$ cat src/rtl/carregador_programa.sv
// rtl/carregador_programa.sv - program loader streaming bytes into the instruction memory write port
// Optional XOR checksum trailer: define CARREGADOR_CHECKSUM_EN.
module carregador_programa #(
    parameter int ADDR_W    = 8,
    parameter int DATA_W    = 8,
    parameter int MEM_DEPTH = 256
) (
    input  logic              clk,
    input  logic              rst_n,
    input  logic              start,
    input  logic [DATA_W-1:0] in_data,
    input  logic              in_valid,
    output logic              in_ready,
    output logic              wr_en,
    output logic [ADDR_W-1:0] wr_addr,
    output logic [DATA_W-1:0] wr_data,
    output logic              cpu_hold,
    output logic              done,
    output logic              error,
    output logic [ADDR_W:0]   count
);

    typedef enum logic [2:0] {
        S_IDLE,
        S_LEN,
        S_DATA,
        S_CSUM,
        S_DONE,
        S_ERR
    } state_t;

    localparam logic [ADDR_W:0] COUNT_ONE = {{ADDR_W{1'b0}}, 1'b1};

    state_t            state;
    state_t            next_state;
    logic [DATA_W-1:0] len;
    logic              xfer;
    logic [ADDR_W:0]   count_inc;
    logic              last_byte;

`ifdef CARREGADOR_CHECKSUM_EN
    logic [DATA_W-1:0] checksum;
`endif

    assign xfer      = in_valid && in_ready;
    assign count_inc = count + COUNT_ONE;
    assign last_byte = (32'(count_inc) == 32'(len));

    always_comb begin
        next_state = state;
        case (state)
            S_IDLE: if (start) next_state = S_LEN;
            S_LEN: begin
                if (xfer) begin
                    if (32'(in_data) > MEM_DEPTH)
                        next_state = S_ERR;
                    else if (in_data == '0)
`ifdef CARREGADOR_CHECKSUM_EN
                        next_state = S_CSUM;
`else
                        next_state = S_DONE;
`endif
                    else
                        next_state = S_DATA;
                end
            end
            S_DATA: begin
                if (xfer && last_byte)
`ifdef CARREGADOR_CHECKSUM_EN
                    next_state = S_CSUM;
`else
                    next_state = S_DONE;
`endif
            end
`ifdef CARREGADOR_CHECKSUM_EN
            S_CSUM: begin
                if (xfer)
                    next_state = ((checksum ^ in_data) == '0) ? S_DONE : S_ERR;
            end
`endif
            S_DONE:  next_state = S_IDLE;
            S_ERR:   next_state = S_IDLE;
            default: next_state = S_IDLE;
        endcase
    end

    // in_ready is derived from the upcoming state so it never depends on in_valid
    always_ff @(posedge clk or negedge rst_n) begin
        if (!rst_n) begin
            state    <= S_IDLE;
            in_ready <= 1'b0;
            wr_en    <= 1'b0;
            wr_addr  <= '0;
            wr_data  <= '0;
            cpu_hold <= 1'b0;
            done     <= 1'b0;
            error    <= 1'b0;
            count    <= '0;
            len      <= '0;
`ifdef CARREGADOR_CHECKSUM_EN
            checksum <= '0;
`endif
        end else begin
            state    <= next_state;
            in_ready <= (next_state == S_LEN) || (next_state == S_DATA) ||
                        (next_state == S_CSUM);
            wr_en    <= (state == S_DATA) && xfer;

            if (state == S_IDLE && start) begin
                done     <= 1'b0;
                error    <= 1'b0;
                count    <= '0;
                cpu_hold <= 1'b1;
`ifdef CARREGADOR_CHECKSUM_EN
                checksum <= '0;
`endif
            end

            if (state == S_LEN && xfer)
                len <= in_data;

            if (state == S_DATA && xfer) begin
                wr_addr <= count[ADDR_W-1:0];
                wr_data <= in_data;
                count   <= count_inc;
`ifdef CARREGADOR_CHECKSUM_EN
                checksum <= checksum ^ in_data;
`endif
            end

            if (next_state == S_DONE) begin
                done     <= 1'b1;
                cpu_hold <= 1'b0;
            end
            if (next_state == S_ERR) begin
                error    <= 1'b1;
                cpu_hold <= 1'b0;
            end
        end
    end

endmodule

$ cat config.mk
export PLATFORM = asap7
export DESIGN_NAME = carregador_programa
export DESIGN_NICKNAME = d
export VERILOG_FILES = /design/src/rtl/carregador_programa.sv
export SDC_FILE = /design/constraint.sdc
export NUM_CORES = 1
export LEC_CHECK = 0
export ABC_CLOCK_PERIOD_IN_PS = 455
export BUFFER_PORTS_ARGS = -buffer_cell BUFx2_ASAP7_75t_R
export CORE_MARGIN = 1
export CORE_UTILIZATION = 25
export CORNER = WC
export CTS_CLUSTER_SIZE = 16
export DETAILED_ROUTE_END_ITERATION = 10
export GPL_TIMING_DRIVEN = 0
export PLACE_DENSITY_LB_ADDON = 0.12
export SLEW_MARGIN = 25
export SYNTH_ARGS = -nofsm -noshare
export SYNTH_HDL_FRONTEND = slang
export SYNTH_SLANG_ARGS = --single-unit
$ cat constraint.sdc
# times in ps, capacitances in fF
create_clock -name clk -period 455 [get_ports clk]
set_clock_uncertainty 5 [all_clocks]
set_input_delay 0 -clock clk [delete_from_list [all_inputs] [get_ports clk]]
set_output_delay 0 -clock clk [all_outputs]
set_load 5 [all_outputs]
=== Word level (Yosys, flattened, before mapping) ===
Index checks and enable logic that the tools add are counted.

* Shifts and indexed selects: 0
* Mux-type cells: 13
* Divide/modulo/power cells: 0
* Order comparisons: 0
* $mul: 0
* Reductions and logical operators: 13
* Bitwise logic cells: 0
* Add/subtract/negate cells: 1
* Eq/ne operators: 8

{| class="wikitable"
|+ Operators with widths
! cell !! count
|-
| 2-to-1 mux 9 bit || 2
|-
| 2-to-1 mux 3 bit || 4
|-
| adder 9 x 1 -> 9 bit (second input constant) || 1
|-
| equality test 3 x 2 -> 1 bit (second input constant) || 3
|-
| equality test 9 x 8 -> 1 bit || 1
|-
| one-hot mux 3 bit (3 select lines) || 1
|-
| zero test 8 bit || 1
|-
| equality test 3 x 1 -> 1 bit (second input constant) || 2
|-
| equality test 3 bit (second input constant) || 2
|-
| 2-to-1 mux 1 bit || 6
|-
| nonzero test 2 bit || 3
|-
| logical AND 1 bit || 5
|-
| zero test 3 bit || 1
|-
| nonzero test 3 bit || 1
|-
| logical OR 1 bit || 2
|}

* ROM bits: 0
* RAM bits: 0
* Output and inout bits: 30
* Bits in latches: 0
* Register bits: 41
* Memories kept: 0
* Input port bits: 12

=== Depth between registers and ports, before layout ===
Gate-level depths: netlist of the first run.

* Depth in word-level cells: 8
* Mapped depth: 9
* Mapped depth without buffers: 7

=== Least setup slack after synthesis of the first run ===
OpenSTA, ideal clock, no wires.

* Path type: register to register
* From: reg count[3]
* To: reg state[2]
* Slack: -14.4 ps
* Clock period less this slack: 469.4 ps
* Path buffers: 2
* Cell stages (with the launch flop): 8
* Data arrival time: 424.4 ps
* Path through: DFFASRHQNx1 -> BUFx6f -> OR5x1 -> BUFx6f -> OR4x1 -> OA211x2 -> AO211x2 -> OAI22x1

* Word-level cells in the longest chain between the ends: 5

{| class="wikitable"
|+ RTL lines
! element !! line !! text
|-
| from (decl) || 20 || <nowiki>output logic [ADDR_W:0] count</nowiki>
|-
| from (signal assigned) || 125 || <nowiki>count <= count_inc;</nowiki>
|-
| adder 9 x 1 -> 9 bit || 46 || <nowiki>assign count_inc = count + COUNT_ONE;</nowiki>
|-
| equality test 9 x 8 -> 1 bit || 47 || <nowiki>assign last_byte = (32'(count_inc) == 32'(len));</nowiki>
|-
| logical AND 1 bit || 68 || <nowiki>if (xfer && last_byte)</nowiki>
|-
| 2-to-1 mux 3 bit || 68 ||
|-
| one-hot mux 3 bit (3 select lines) || 51 || <nowiki>case (state)</nowiki>
|-
| via next_state[2] || 35 || <nowiki>state_t next_state;</nowiki>
|-
| to (signal assigned) || 104 || <nowiki>state <= next_state;</nowiki>
|-
| to (decl) || 34 || <nowiki>state_t state;</nowiki>
|}

The timed path passes the listed nets, and every way through them passes these cells.
A chain may end at the register's enable or synchronous reset.

=== Worst setup path in the final report of the first run ===
* From: reg count[1]
* To: reg state[2]

The elaborated chain is that of the path after synthesis.

==> impl_metrics.prom, run 1 <==
# TYPE chip_impl_metric gauge
chip_impl_info{name="cts_tree",value="built"} 1
chip_impl_info{name="clock-root-buffer",value="BUFx4_ASAP7_75t_R"} 1
chip_impl_metric{name="vias",unit=""} 2355
chip_impl_metric{name="yosys.area_share.simple",unit="%"} 19.5
chip_impl_metric{name="dp_cells",unit=""} 383
chip_impl_metric{name="total_global_routing_track_utilization",unit="%"} 5.19
chip_impl_metric{name="detailroute.wirelength.m4",unit="um"} 45
chip_impl_metric{name="grt_start_max_net_pins",unit=""} 41
chip_impl_metric{name="layout-area-overhead-vs-synth",unit="%"} 37.2
chip_impl_metric{name="setup_viol",unit=""} 6
chip_impl_metric{name="fin_area",unit="um^2"} 43.1
chip_impl_metric{name="drive_above_1_share",unit="%"} 45.1
chip_impl_info{name="synth_comb_area_leader",value="simple AND/OR/NAND/NOR gates"} 1
chip_impl_info{name="yosysMostFrequentCell",value="DFFASRHQNx1_ASAP7_75t_R"} 1
chip_impl_metric{name="worst_margin_pin_slew",unit="ps"} 104
chip_impl_metric{name="cts-htree-levels",unit=""} 2
chip_impl_info{name="holdCritPathClass",value="in -> async"} 1
chip_impl_metric{name="routed_wire_length_per_instance",unit="um"} 1.63
chip_impl_metric{name="drt-pass1-iter-count",unit=""} 4
chip_impl_metric{name="port_buffers",unit=""} 40
chip_impl_metric{name="asyncSetResetFlopFracSynth",unit="%"} 100
chip_impl_metric{name="syn-mean-instance-area",unit="um^2"} 0.141
chip_impl_metric{name="post-route-period-util",unit="%"} 104
chip_impl_metric{name="finalNonFillerCells",unit=""} 437
chip_impl_metric{name="antenna-diode-count",unit=""} 0
chip_impl_metric{name="drv_cap",unit=""} 0
chip_impl_metric{name="ys_seq_area_share",unit="%"} 48.3
chip_impl_metric{name="final_hold_viol_count",unit=""} 0
chip_impl_info{name="synth.cells.most_frequent",value="DFFASRHQNx1_ASAP7_75t_R, INVx1_ASAP7_75t_R, AO21x1_ASAP7_75t_R, NAND2x1_ASAP7_75t_R, OA21x2_ASAP7_75t_R"} 1
chip_impl_metric{name="synth.distinct_cells",unit=""} 34
chip_impl_metric{name="share_of_synthesized_cell_area_in_full_adder_half_adder_and_majority_cells",unit="%"} 0
chip_impl_metric{name="area_fraction_in_compound_gates_after_synthesis",unit="%"} 18.8
chip_impl_metric{name="synthesis.area",unit="um^2"} 31.4
chip_impl_metric{name="r2r_cells",unit=""} 7
chip_impl_metric{name="site_row_count",unit=""} 41
chip_impl_metric{name="finalWeightedCongestion",unit=""} 0.543
chip_impl_metric{name="initial_utilization",unit="%"} 25.4
chip_impl_metric{name="core_region_area",unit="um^2"} 124
chip_impl_metric{name="tritoncts.num_buffers",unit=""} 5
chip_impl_metric{name="gr-total-overflow",unit=""} 0
chip_impl_metric{name="grt_first_pass_wirelength",unit="mm"} 1.16
chip_impl_metric{name="pin_count",unit=""} 42
chip_impl_info{name="ys.flop_type",value="DFFASRHQNx1_ASAP7_75t_R"} 1
chip_impl_metric{name="route.layer.m2.wl",unit="um"} 304
chip_impl_metric{name="hpwlAfterDp",unit="um"} 487
chip_impl_metric{name="die-height",unit="um"} 13.2
chip_impl_metric{name="ys.warnings.count",unit=""} 1
chip_impl_metric{name="design.die.area",unit="um^2"} 174
chip_impl_metric{name="slew_headroom",unit="%"} 67.5
chip_impl_metric{name="critPathRequiredTime",unit="ps"} 500
chip_impl_metric{name="postPlaceCellArea",unit="um^2"} 38.4
chip_impl_metric{name="leakage",unit="nW"} 427
chip_impl_metric{name="power.ir.vdd_worst",unit="mV"} 2.38
chip_impl_info{name="setup_repair_after_global_routing_missed_its_margin",value="yes"} 1
chip_impl_metric{name="wirelength",unit="um"} 714
chip_impl_metric{name="grt_pass1_vias",unit=""} 2284
chip_impl_metric{name="finalMaxSlewViolations",unit=""} 0
chip_impl_metric{name="netlist_instances",unit=""} 222
chip_impl_info{name="netlist.top_cell.by_area",value="DFFASRHQNx1_ASAP7_75t_R"} 1
chip_impl_metric{name="via_per_inst",unit=""} 5.39
chip_impl_metric{name="cellPowerDensity",unit="mW/mm^2"} 7010
chip_impl_metric{name="finalCriticalPeriod",unit="ps"} 474
chip_impl_info{name="critPathKind",value="reg -> reg"} 1
chip_impl_metric{name="critical_path_peak_fanout",unit=""} 6
chip_impl_metric{name="m3RoutedLength",unit="um"} 345
chip_impl_metric{name="clock_insertion_delay_at_the_later_pin_of_the_skew_report",unit="ps"} 82
chip_impl_metric{name="cts_max_path_buffers",unit=""} 2
chip_impl_info{name="violations",value="setup timing"} 1
chip_impl_metric{name="fin_hold_ws",unit="ps"} 0.986
chip_impl_metric{name="drcViolationCount",unit=""} 0
chip_impl_metric{name="crit_path_setup_slack_layout",unit="ps"} -19.1
chip_impl_info{name="worstSetupEndpointType",value="register"} 1
chip_impl_metric{name="detailedRoute.firstIterationViolations",unit=""} 18
chip_impl_info{name="ys_top_cells_by_area",value="DFFASRHQNx1_ASAP7_75t_R, AO21x1_ASAP7_75t_R, OA21x2_ASAP7_75t_R"} 1
chip_impl_metric{name="synth-xor-area-share",unit="%"} 3.57
chip_impl_info{name="outcome",value="finished, violations left"} 1
chip_impl_metric{name="drt.antenna.violating_nets",unit=""} 0
chip_impl_metric{name="maxClockFrequency",unit="GHz"} 2.11
chip_impl_metric{name="critical_path_arrival",unit="ps"} 519
chip_impl_metric{name="layout.nets",unit=""} 366
chip_impl_metric{name="die_wd",unit="um"} 13.2
chip_impl_metric{name="synth-seq-cells",unit=""} 40
chip_impl_info{name="worst_setup_path_start_kind",value="register"} 1
chip_impl_metric{name="fin_tns_setup",unit="ps"} -61.2
chip_impl_metric{name="final_util",unit="%"} 34.8
chip_impl_metric{name="synth_top_cell_area_share",unit="%"} 48.3
chip_impl_metric{name="clk_transition_reported_paths",unit="ps"} 36
chip_impl_metric{name="tritoncts_num_sinks",unit=""} 40
-- sequential cells by signal (all words and copies together) (netlist names) --
| name | cells |
|---|---|
| in_ready | 1 |
| wr_data | 8 |
| len | 8 |
| state | 3 |
| count | 9 |
| wr_addr | 8 |
| cpu_hold | 1 |
| done | 1 |
| wr_en | 1 |
-- worst max-delay path, cell delays in order (launching register included) --
cell and delay (ps):
DFFASRHQNx1_ASAP7_75t_R 96, BUFx6f_ASAP7_75t_R 37, OR5x1_ASAP7_75t_R 77, BUFx6f_ASAP7_75t_R 38, OR4x1_ASAP7_75t_R 59, OA211x2_ASAP7_75t_R 53, AO211x2_ASAP7_75t_R 51, OAI22x1_ASAP7_75t_R 25
-- per-layer routing --
| layer | vias up | track usage, % | part of all wire, % |
|---|---|---|---|
| M1 | 949 | - | - |
| M5 | 0 | 1.52 | 2.4 |
| M4 | 22 | 2.35 | 6.3 |
| M6 | 0 | 0 | 0 |
| M7 | - | 0 | 0 |
| M2 | 1304 | 11.6 | 43 |
| M3 | 80 | 10.1 | 48 |
-- final cells by class --
type,count,area [um^2]
Timing Repair Buffer,88,6.68
Buffer,14,1.33
Clock buffer,7,0.787
Inverter,35,1.59
Sequential cell,40,15.2
Multi-Input combinational cell,129,13.3
Tie cell,41,1.79
Clock inverter,1,0.0729
Fill cell,670,80.6
Tap cell,82,2.39
-- path summary, 6_finish.rpt --
| check | end | slack (ps) | start |
|---|---|---|---|
| max in group asynchronous | in_ready | 405 | rst_n |
| setup / recovery | state[2] | -19 | count[1] |
| setup reg to reg | state[2] | -19 | count[1] |
| hold / removal | wr_addr[6] | 1 | rst_n |
| hold reg to reg | wr_addr[2] | 79 | wr_addr[2] |
| min in group clk | state[2] | 10 | in_data[2] |
-- cell usage in the layout, fill, tap and decap left out, drive strengths merged, types with 2 or more instances in the layout --
master,n
AND2,12
AND3,5
AND4,2
AO21,23
AO22,2
AO32,2
AOI21,3
BUF,109
DFFASRHQN,40
INV,36
NAND2,16
NOR2,8
OA21,16
OA22,2
OAI21,4
OR2,4
OR3,5
OR4,9
OR5,3
TIEHI,40
XNOR2,4
XOR2,3
-- kinds of logic (layout without fill, tap and decap cells) --
group | Yosys count | after routing
buffers and inverters | 51 | 145
and+or+nand+nor | 66 | 66
xor gates and xnor gates | 7 | 7
DFF | 40 | 40
other | 2 | 41
AOI/OAI and AO/OA | 56 | 56
-- what timing repair did --
item | CTS | global route
hold buffers | 32 | 0
setup endpoints to repair | 13 | 19
setup buffers | 10 | 6
pin swaps | 5 | 3
endpoints found under the hold margin | 60 | 0
-- metrics by stage --
stage	worst slack, ps	total power (W)
global route	-29.8	0.000315
CTS	-24.8	0.000300
floorplan	-10.5	0.000208
detailed placement	-35.4	0.000232
global placement	-36.2	0.000232
finish	-19.1	0.000302
-- where the power goes --
part           internal [W]  total (W)  leakage [nW]  switching, W
clock             0.0000251  0.0000525          14.5     0.0000274
combinational     0.0000731   0.000142           317     0.0000689
sequential        0.0000940   0.000107          95.0     0.0000131
total              0.000192   0.000302           427      0.000109
Note: power is estimated with default switching activity, not from simulation.
==> run 2: changes to the inputs <==
- SETUP_SLACK_MARGIN: default -> 2.0
==> run 2 against run 1 <==
  * The flow still finishes with violations (setup timing)
  * Die area did not move
  * Sequential power barely moved
  * Utilization fell by 0.31 points
  * Critical path type unchanged
  * Largest cell class unchanged
==> impl_metrics.prom, run 2 (synthesis gave the netlist of run 1 again) <==
# TYPE chip_impl_metric gauge
chip_impl_info{name="outcome",value="finished, violations left"} 1
chip_impl_info{name="violations",value="setup timing"} 1
chip_impl_metric{name="setup_viol",unit=""} 5
chip_impl_metric{name="fin_hold_ws",unit="ps"} 2.23
chip_impl_metric{name="power_frac_comb",unit="%"} 47.4
chip_impl_metric{name="design.die.area",unit="um^2"} 174
chip_impl_metric{name="slew_headroom",unit="%"} 67.8
chip_impl_info{name="setup_repair_after_global_routing_missed_its_margin",value="yes"} 1
chip_impl_metric{name="critPathRequiredTime",unit="ps"} 498
chip_impl_metric{name="cts_max_path_buffers",unit=""} 2
chip_impl_metric{name="cellPowerDensity",unit="mW/mm^2"} 7100
chip_impl_metric{name="r2r_cells",unit=""} 7
chip_impl_metric{name="cts-htree-levels",unit=""} 2
chip_impl_metric{name="routed_wire_length_per_instance",unit="um"} 1.61
chip_impl_metric{name="postPlaceCellArea",unit="um^2"} 38.4
chip_impl_metric{name="clock_insertion_delay_at_the_later_pin_of_the_skew_report",unit="ps"} 80
chip_impl_metric{name="die-height",unit="um"} 13.2
chip_impl_metric{name="pin_count",unit=""} 42
chip_impl_metric{name="power.switching_fraction",unit="%"} 36.1
chip_impl_metric{name="drive_above_1_share",unit="%"} 44.5
chip_impl_info{name="commonest_non_fill_non_tap_cells_in_the_layout",value="BUFx2_ASAP7_75t_R, DFFASRHQNx1_ASAP7_75t_R, TIEHIx1_ASAP7_75t_R"} 1
chip_impl_metric{name="grt_pass1_vias",unit=""} 2258
chip_impl_metric{name="regToRegSetupSlack",unit="ps"} -20
chip_impl_metric{name="drt-pass1-iter-count",unit=""} 4
chip_impl_metric{name="total_global_routing_track_utilization",unit="%"} 5.01
chip_impl_metric{name="detailedRoute.firstIterationViolations",unit=""} 51
chip_impl_info{name="critPathKind",value="reg -> reg"} 1
chip_impl_metric{name="tritoncts.num_buffers",unit=""} 5
chip_impl_metric{name="drcViolationCount",unit=""} 0
chip_impl_metric{name="finalCriticalPeriod",unit="ps"} 475
chip_impl_metric{name="vias",unit=""} 2313
chip_impl_metric{name="critical_path_peak_fanout",unit=""} 6
chip_impl_metric{name="site_row_count",unit=""} 41
chip_impl_info{name="regMostFlops",value="count"} 1
chip_impl_metric{name="tritoncts_num_sinks",unit=""} 40
chip_impl_metric{name="clk_transition_reported_paths",unit="ps"} 36
chip_impl_metric{name="p_int",unit="W"} 0.000194
chip_impl_metric{name="port_buffers",unit=""} 40
chip_impl_metric{name="maxClockFrequency",unit="GHz"} 2.11
chip_impl_metric{name="initial_utilization",unit="%"} 25.4
chip_impl_metric{name="largest_reg_flops",unit=""} 9
chip_impl_metric{name="drt.antenna.violating_nets",unit=""} 0
chip_impl_metric{name="layout-area-overhead-vs-synth",unit="%"} 36.0
chip_impl_metric{name="grt_first_pass_wirelength",unit="mm"} 1.12
chip_impl_metric{name="layout.nets",unit=""} 364
chip_impl_metric{name="die_wd",unit="um"} 13.2
chip_impl_metric{name="power.clock.fraction",unit="%"} 17.2
chip_impl_info{name="worst_r2r_startpoint",value="count[1]"} 1
chip_impl_metric{name="leakage",unit="nW"} 415
chip_impl_metric{name="wirelength",unit="um"} 701
chip_impl_info{name="worst_setup_path_start_kind",value="register"} 1
chip_impl_info{name="holdCritPathClass",value="in -> async"} 1
chip_impl_info{name="regToRegEndpoint",value="state[2]"} 1
chip_impl_metric{name="via_per_inst",unit=""} 5.32
chip_impl_metric{name="power.ir.vdd_worst",unit="mV"} 2.93
chip_impl_metric{name="hpwlAfterDp",unit="um"} 484
chip_impl_metric{name="fin_area",unit="um^2"} 42.7
chip_impl_metric{name="fin_tns_setup",unit="ps"} -69.0
chip_impl_info{name="worstSetupEndpointType",value="register"} 1
chip_impl_info{name="layout.cells.most_common",value="BUFx2_ASAP7_75t_R"} 1
chip_impl_metric{name="finalWeightedCongestion",unit=""} 0.540
chip_impl_metric{name="post-route-period-util",unit="%"} 104
chip_impl_metric{name="finalMaxSlewViolations",unit=""} 0
chip_impl_metric{name="core_region_area",unit="um^2"} 124
chip_impl_metric{name="crit_path_setup_slack_layout",unit="ps"} -20.0
chip_impl_metric{name="final_hold_viol_count",unit=""} 0
chip_impl_info{name="clock-root-buffer",value="BUFx4_ASAP7_75t_R"} 1
chip_impl_metric{name="worst_margin_pin_slew",unit="ps"} 103
chip_impl_metric{name="p_sw",unit="W"} 0.000109
chip_impl_metric{name="power.sequential.fraction",unit="%"} 35.4
chip_impl_info{name="cts_tree",value="built"} 1
chip_impl_metric{name="gr-total-overflow",unit=""} 0
chip_impl_metric{name="drv_cap",unit=""} 0
chip_impl_metric{name="critical_path_arrival",unit="ps"} 518
chip_impl_metric{name="grt_start_max_net_pins",unit=""} 41
chip_impl_metric{name="antenna-diode-count",unit=""} 0
==> run 2: cell types whose count changed in the layout (fill, tap and decap cells not counted), sizes merged <==
cell / delta
BUF: -2
==> run 2: cell type report <==
cell class / instances / area, um^2
Sequential cell: 40 / 15.2
Timing Repair Buffer: 86 / 6.37
Clock inverter: 1 / 0.0729
Inverter: 35 / 1.59
Tap cell: 82 / 2.39
Tie cell: 41 / 1.79
Clock buffer: 7 / 0.787
Buffer: 14 / 1.31
Fill cell: 665 / 81.0
Multi-Input combinational cell: 129 / 13.2
==> run 2: power groups by stage <==
stage               Sequential [W]  Clock [W]  Combinational [W]
global placement          0.000109          0           0.000123
CTS                       0.000107  0.0000543           0.000140
detailed placement        0.000109          0           0.000123
finish                    0.000107  0.0000522           0.000144
global route              0.000109  0.0000564           0.000151
floorplan                 0.000107          0           0.000101
==> run 2: per-layer routing <==
| layer | GRT usage, % | up-vias | share of wire (%) | wire length, um |
|---|---|---|---|---|
| M1 | - | 945 | - | - |
| M2 | 11.7 | 1258 | 44 | 309 |
| M3 | 9.78 | 89 | 48 | 334 |
| M4 | 1.85 | 21 | 6.1 | 43 |
| M5 | 1.17 | 0 | 1.9 | 13 |
| M6 | 0 | 0 | 0 | 0 |
| M7 | 0 | - | 0 | 0 |
==> run 2: per-stage QoR <==
step	power, W	std cells	setup slack, ps	util [%]
after global routing	0.000316	435	-31.2	34.5
after CTS	0.000301	430	-24.8	34.2
after detailed placement	0.000233	383	-34.7	31.1
final	0.000303	435	-20.0	34.5
after global placement	0.000232	383	-34.7	31.0
after floorplan	0.000208	261	-10.3	-
==> run 2: how the worst max path moves through the flow <==
stage / start / end / slack [ps] / cells past startpoint
floorplan: count[4] / state[2] / -10 / 7
global route: count[1] / state[2] / -31 / 7
global placement: count[4] / state[2] / -35 / 7
detailed placement: count[4] / state[2] / -35 / 7
finish: count[1] / state[2] / -20 / 7
CTS: count[3] / state[2] / -25 / 7
==> run 2: repair_timing <==
item,CTS,global route
endpoints found under the setup margin,13,19
hold endpoints to repair,60,0
setup buffers,7,7
hold buffers,32,0
pin swaps,1,0
==> run 2: critical path, stage by stage (launching register included) <==
cell and delay [ps]:
DFFASRHQNx1_ASAP7_75t_R 97, BUFx6f_ASAP7_75t_R 36, OR5x1_ASAP7_75t_R 76, BUFx6f_ASAP7_75t_R 38, OR4x1_ASAP7_75t_R 59, OA211x2_ASAP7_75t_R 53, AO211x2_ASAP7_75t_R 51, OAI22x1_ASAP7_75t_R 25
==> run 3: changes to the inputs <==
- CORE_UTILIZATION: 25 -> 50
==> run 3 against run 2 <==
  * The flow still finishes with violations (setup timing)
  * First-iteration DRC count decreased by 3.9%
  * Worst setup slack got worse by 4.4 ps
  * Combinational power decreased by 3%
  * Largest cell class unchanged
==> impl_metrics.prom, run 3 (synthesis gave the netlist of run 1 again) <==
# TYPE chip_impl_metric gauge
chip_impl_metric{name="dp_cells",unit=""} 359
chip_impl_metric{name="drive_above_1_share",unit="%"} 44.0
chip_impl_metric{name="total_global_routing_track_utilization",unit="%"} 8.03
chip_impl_metric{name="cts-htree-levels",unit=""} 2
chip_impl_metric{name="maxClockFrequency",unit="GHz"} 2.09
chip_impl_metric{name="via_per_inst",unit=""} 5.90
chip_impl_metric{name="vias",unit=""} 2408
chip_impl_metric{name="port_buffers",unit=""} 40
chip_impl_metric{name="wirelength",unit="um"} 609
chip_impl_info{name="cts_tree",value="built"} 1
chip_impl_metric{name="clock_insertion_delay_at_the_later_pin_of_the_skew_report",unit="ps"} 79
chip_impl_metric{name="slew_headroom",unit="%"} 67.9
chip_impl_metric{name="fin_area",unit="um^2"} 41.7
chip_impl_metric{name="tritoncts_num_sinks",unit=""} 40
chip_impl_info{name="commonest_non_fill_non_tap_cells_in_the_layout",value="BUFx2_ASAP7_75t_R, DFFASRHQNx1_ASAP7_75t_R, TIEHIx1_ASAP7_75t_R"} 1
chip_impl_metric{name="finalMaxSlewViolations",unit=""} 0
chip_impl_metric{name="cts_max_path_buffers",unit=""} 2
chip_impl_metric{name="postPlaceCellArea",unit="um^2"} 37.7
chip_impl_info{name="worst_r2r_startpoint",value="count[3]"} 1
chip_impl_metric{name="worst-path-buf-inv",unit=""} 2
chip_impl_info{name="cp_common_cell",value="BUFx6f_ASAP7_75t_R"} 1
chip_impl_metric{name="slowest_delay",unit="ps"} 103
chip_impl_info{name="startpoint",value="count[3]"} 1
chip_impl_info{name="cp_top_family",value="simple AND/OR/NAND/NOR gates"} 1
chip_impl_metric{name="leakage",unit="nW"} 414
chip_impl_metric{name="grt_pass1_vias",unit=""} 2256
chip_impl_metric{name="critical_path_arrival",unit="ps"} 520
chip_impl_metric{name="die-height",unit="um"} 9.93
chip_impl_info{name="holdCritPathClass",value="in -> reg"} 1
chip_impl_metric{name="detailroute.wirelength.m4",unit="um"} 55
chip_impl_info{name="violations",value="setup timing"} 1
chip_impl_metric{name="place_ws",unit="ps"} -27.1
chip_impl_metric{name="crit_cells",unit=""} 7
chip_impl_info{name="regToRegEndpoint",value="state[2]"} 1
chip_impl_metric{name="cellPowerDensity",unit="mW/mm^2"} 6960
chip_impl_metric{name="core_region_area",unit="um^2"} 61.7
chip_impl_metric{name="power.ir.vdd_worst",unit="mV"} 1.89
chip_impl_metric{name="final_hold_viol_count",unit=""} 0
chip_impl_info{name="critPathKind",value="reg -> reg"} 1
chip_impl_metric{name="finalCriticalPeriod",unit="ps"} 479
chip_impl_metric{name="regToRegSetupSlack",unit="ps"} -24
chip_impl_metric{name="design.die.area",unit="um^2"} 98.5
chip_impl_metric{name="drv_cap",unit=""} 0
chip_impl_metric{name="tritoncts.num_buffers",unit=""} 5
chip_impl_metric{name="fin_tns_setup",unit="ps"} -111
chip_impl_metric{name="die_wd",unit="um"} 9.93
chip_impl_info{name="setup_repair_after_global_routing_missed_its_margin",value="yes"} 1
chip_impl_metric{name="drt-pass1-iter-count",unit=""} 2
chip_impl_info{name="worstSetupEndpointType",value="register"} 1
chip_impl_metric{name="layout-area-overhead-vs-synth",unit="%"} 32.9
chip_impl_metric{name="initial_utilization",unit="%"} 50.9
chip_impl_metric{name="finalNonFillerCells",unit=""} 408
chip_impl_info{name="critPathCapture",value="state[2]"} 1
chip_impl_metric{name="antenna-diode-count",unit=""} 0
chip_impl_info{name="layout.cells.most_common",value="BUFx2_ASAP7_75t_R"} 1
chip_impl_metric{name="setup_viol",unit=""} 6
chip_impl_info{name="worst_setup_path_start_kind",value="register"} 1
chip_impl_info{name="cpMaxStageDelayCell",value="DFFASRHQNx1_ASAP7_75t_R"} 1
chip_impl_metric{name="routed_wire_length_per_instance",unit="um"} 1.49
chip_impl_metric{name="critical_path_peak_fanout",unit=""} 5
chip_impl_metric{name="gr-total-overflow",unit=""} 0
chip_impl_metric{name="route.layer.m2.wl",unit="um"} 242
chip_impl_info{name="outcome",value="finished, violations left"} 1
chip_impl_metric{name="drt.antenna.violating_nets",unit=""} 0
chip_impl_metric{name="crit_path_setup_slack_layout",unit="ps"} -24.4
chip_impl_metric{name="detailedRoute.firstIterationViolations",unit=""} 49
chip_impl_info{name="clock-root-buffer",value="BUFx2_ASAP7_75t_R"} 1
chip_impl_metric{name="r2r_cells",unit=""} 7
chip_impl_metric{name="total_power",unit="W"} 0.000290
chip_impl_metric{name="clk_transition_reported_paths",unit="ps"} 57
chip_impl_metric{name="layout.nets",unit=""} 361
chip_impl_metric{name="worst_margin_pin_slew",unit="ps"} 103
chip_impl_metric{name="finalWeightedCongestion",unit=""} 0.543
chip_impl_info{name="crit_chain",value="BUFx6f, OR5x1, BUFx6f, OR4x1, OA211x2, AO211x2, OAI22x1"} 1
chip_impl_metric{name="pin_count",unit=""} 42
chip_impl_info{name="regMostFlops",value="count"} 1
chip_impl_metric{name="grt_first_pass_wirelength",unit="mm"} 1.03
chip_impl_metric{name="drcViolationCount",unit=""} 0
chip_impl_metric{name="post-route-period-util",unit="%"} 105
chip_impl_metric{name="hpwlAfterDp",unit="um"} 419
chip_impl_metric{name="largest_reg_flops",unit=""} 9
chip_impl_metric{name="site_row_count",unit=""} 29
chip_impl_metric{name="m3RoutedLength",unit="um"} 293
chip_impl_metric{name="critPathRequiredTime",unit="ps"} 496
chip_impl_metric{name="grt_start_max_net_pins",unit=""} 41
==> run 3: cell types whose count changed in the layout (fill, tap and decap cells not counted), sizes merged <==
cell	before	now
BUF	107	104
==> run 3: layout make-up <==
type                    count  area (um^2)
flip-flops and latches     40         15.2
multi-input cells         129         13.2
repair buffers             81         6.05
clock buffers               7        0.642
well taps                  58         1.69
fillers                   358         20.0
tie cells                  41         1.79
inverters                  35         1.59
plain buffers              16         1.49
clock inverters             1       0.0729
==> run 3: metal layers <==
metal | track usage [%] | vias up | part of all wire, %
M7 | 0 | - | 0
M6 | 0 | 0 | 0
M5 | 2.11 | 0 | 3.0
M4 | 2.73 | 24 | 9.0
M3 | 16.2 | 124 | 48
M2 | 18.2 | 1321 | 40
M1 | - | 939 | -
==> run 3: worst register-to-register path, stage delays in order, from the launching register on <==
cell and delay, ps:
DFFASRHQNx1_ASAP7_75t_R 103, BUFx6f_ASAP7_75t_R 36, OR5x1_ASAP7_75t_R 82, BUFx6f_ASAP7_75t_R 36
OR4x1_ASAP7_75t_R 55, OA211x2_ASAP7_75t_R 56, AO211x2_ASAP7_75t_R 49, OAI22x1_ASAP7_75t_R 25
==> run 3: worst min path at each step <==
stage               startpoint  endpoint  cells after the start  slack [ps]
floorplan                rst_n  count[0]                      0         -33
CTS                 in_data[2]  state[2]                      5          10
detailed placement       rst_n  in_ready                      1          35
global placement    in_data[0]    len[0]                      2          36
finish              in_data[2]  state[2]                      5          13
global route        in_data[2]  state[2]                      5          11
==> run 3: repair_timing <==
action / 4_1_cts / 5_1_grt
setup buffers: 7 / 1
pin swaps: 3 / 4
endpoints found under the hold margin: 60 / 0
endpoints found under the setup margin: 13 / 27
hold buffers: 33 / 0
==> run 3: per-stage QoR <==
step,util [%],hold slack (ps)
6_report,67.6,12.9
5_1_grt,67.6,10.9
4_1_cts,67.4,9.55
3_5_place_dp,61.1,35.2
3_3_place_gp,61.1,36.4
2_1_floorplan,-,-33.2
==> run 3: power breakdown <==
part	leakage (nW)	internal, W	switching (W)
Combinational	308	0.0000712	0.0000675
Sequential	95.0	0.0000937	0.0000128
Clock	11.0	0.0000185	0.0000262
Total	414	0.000183	0.000107
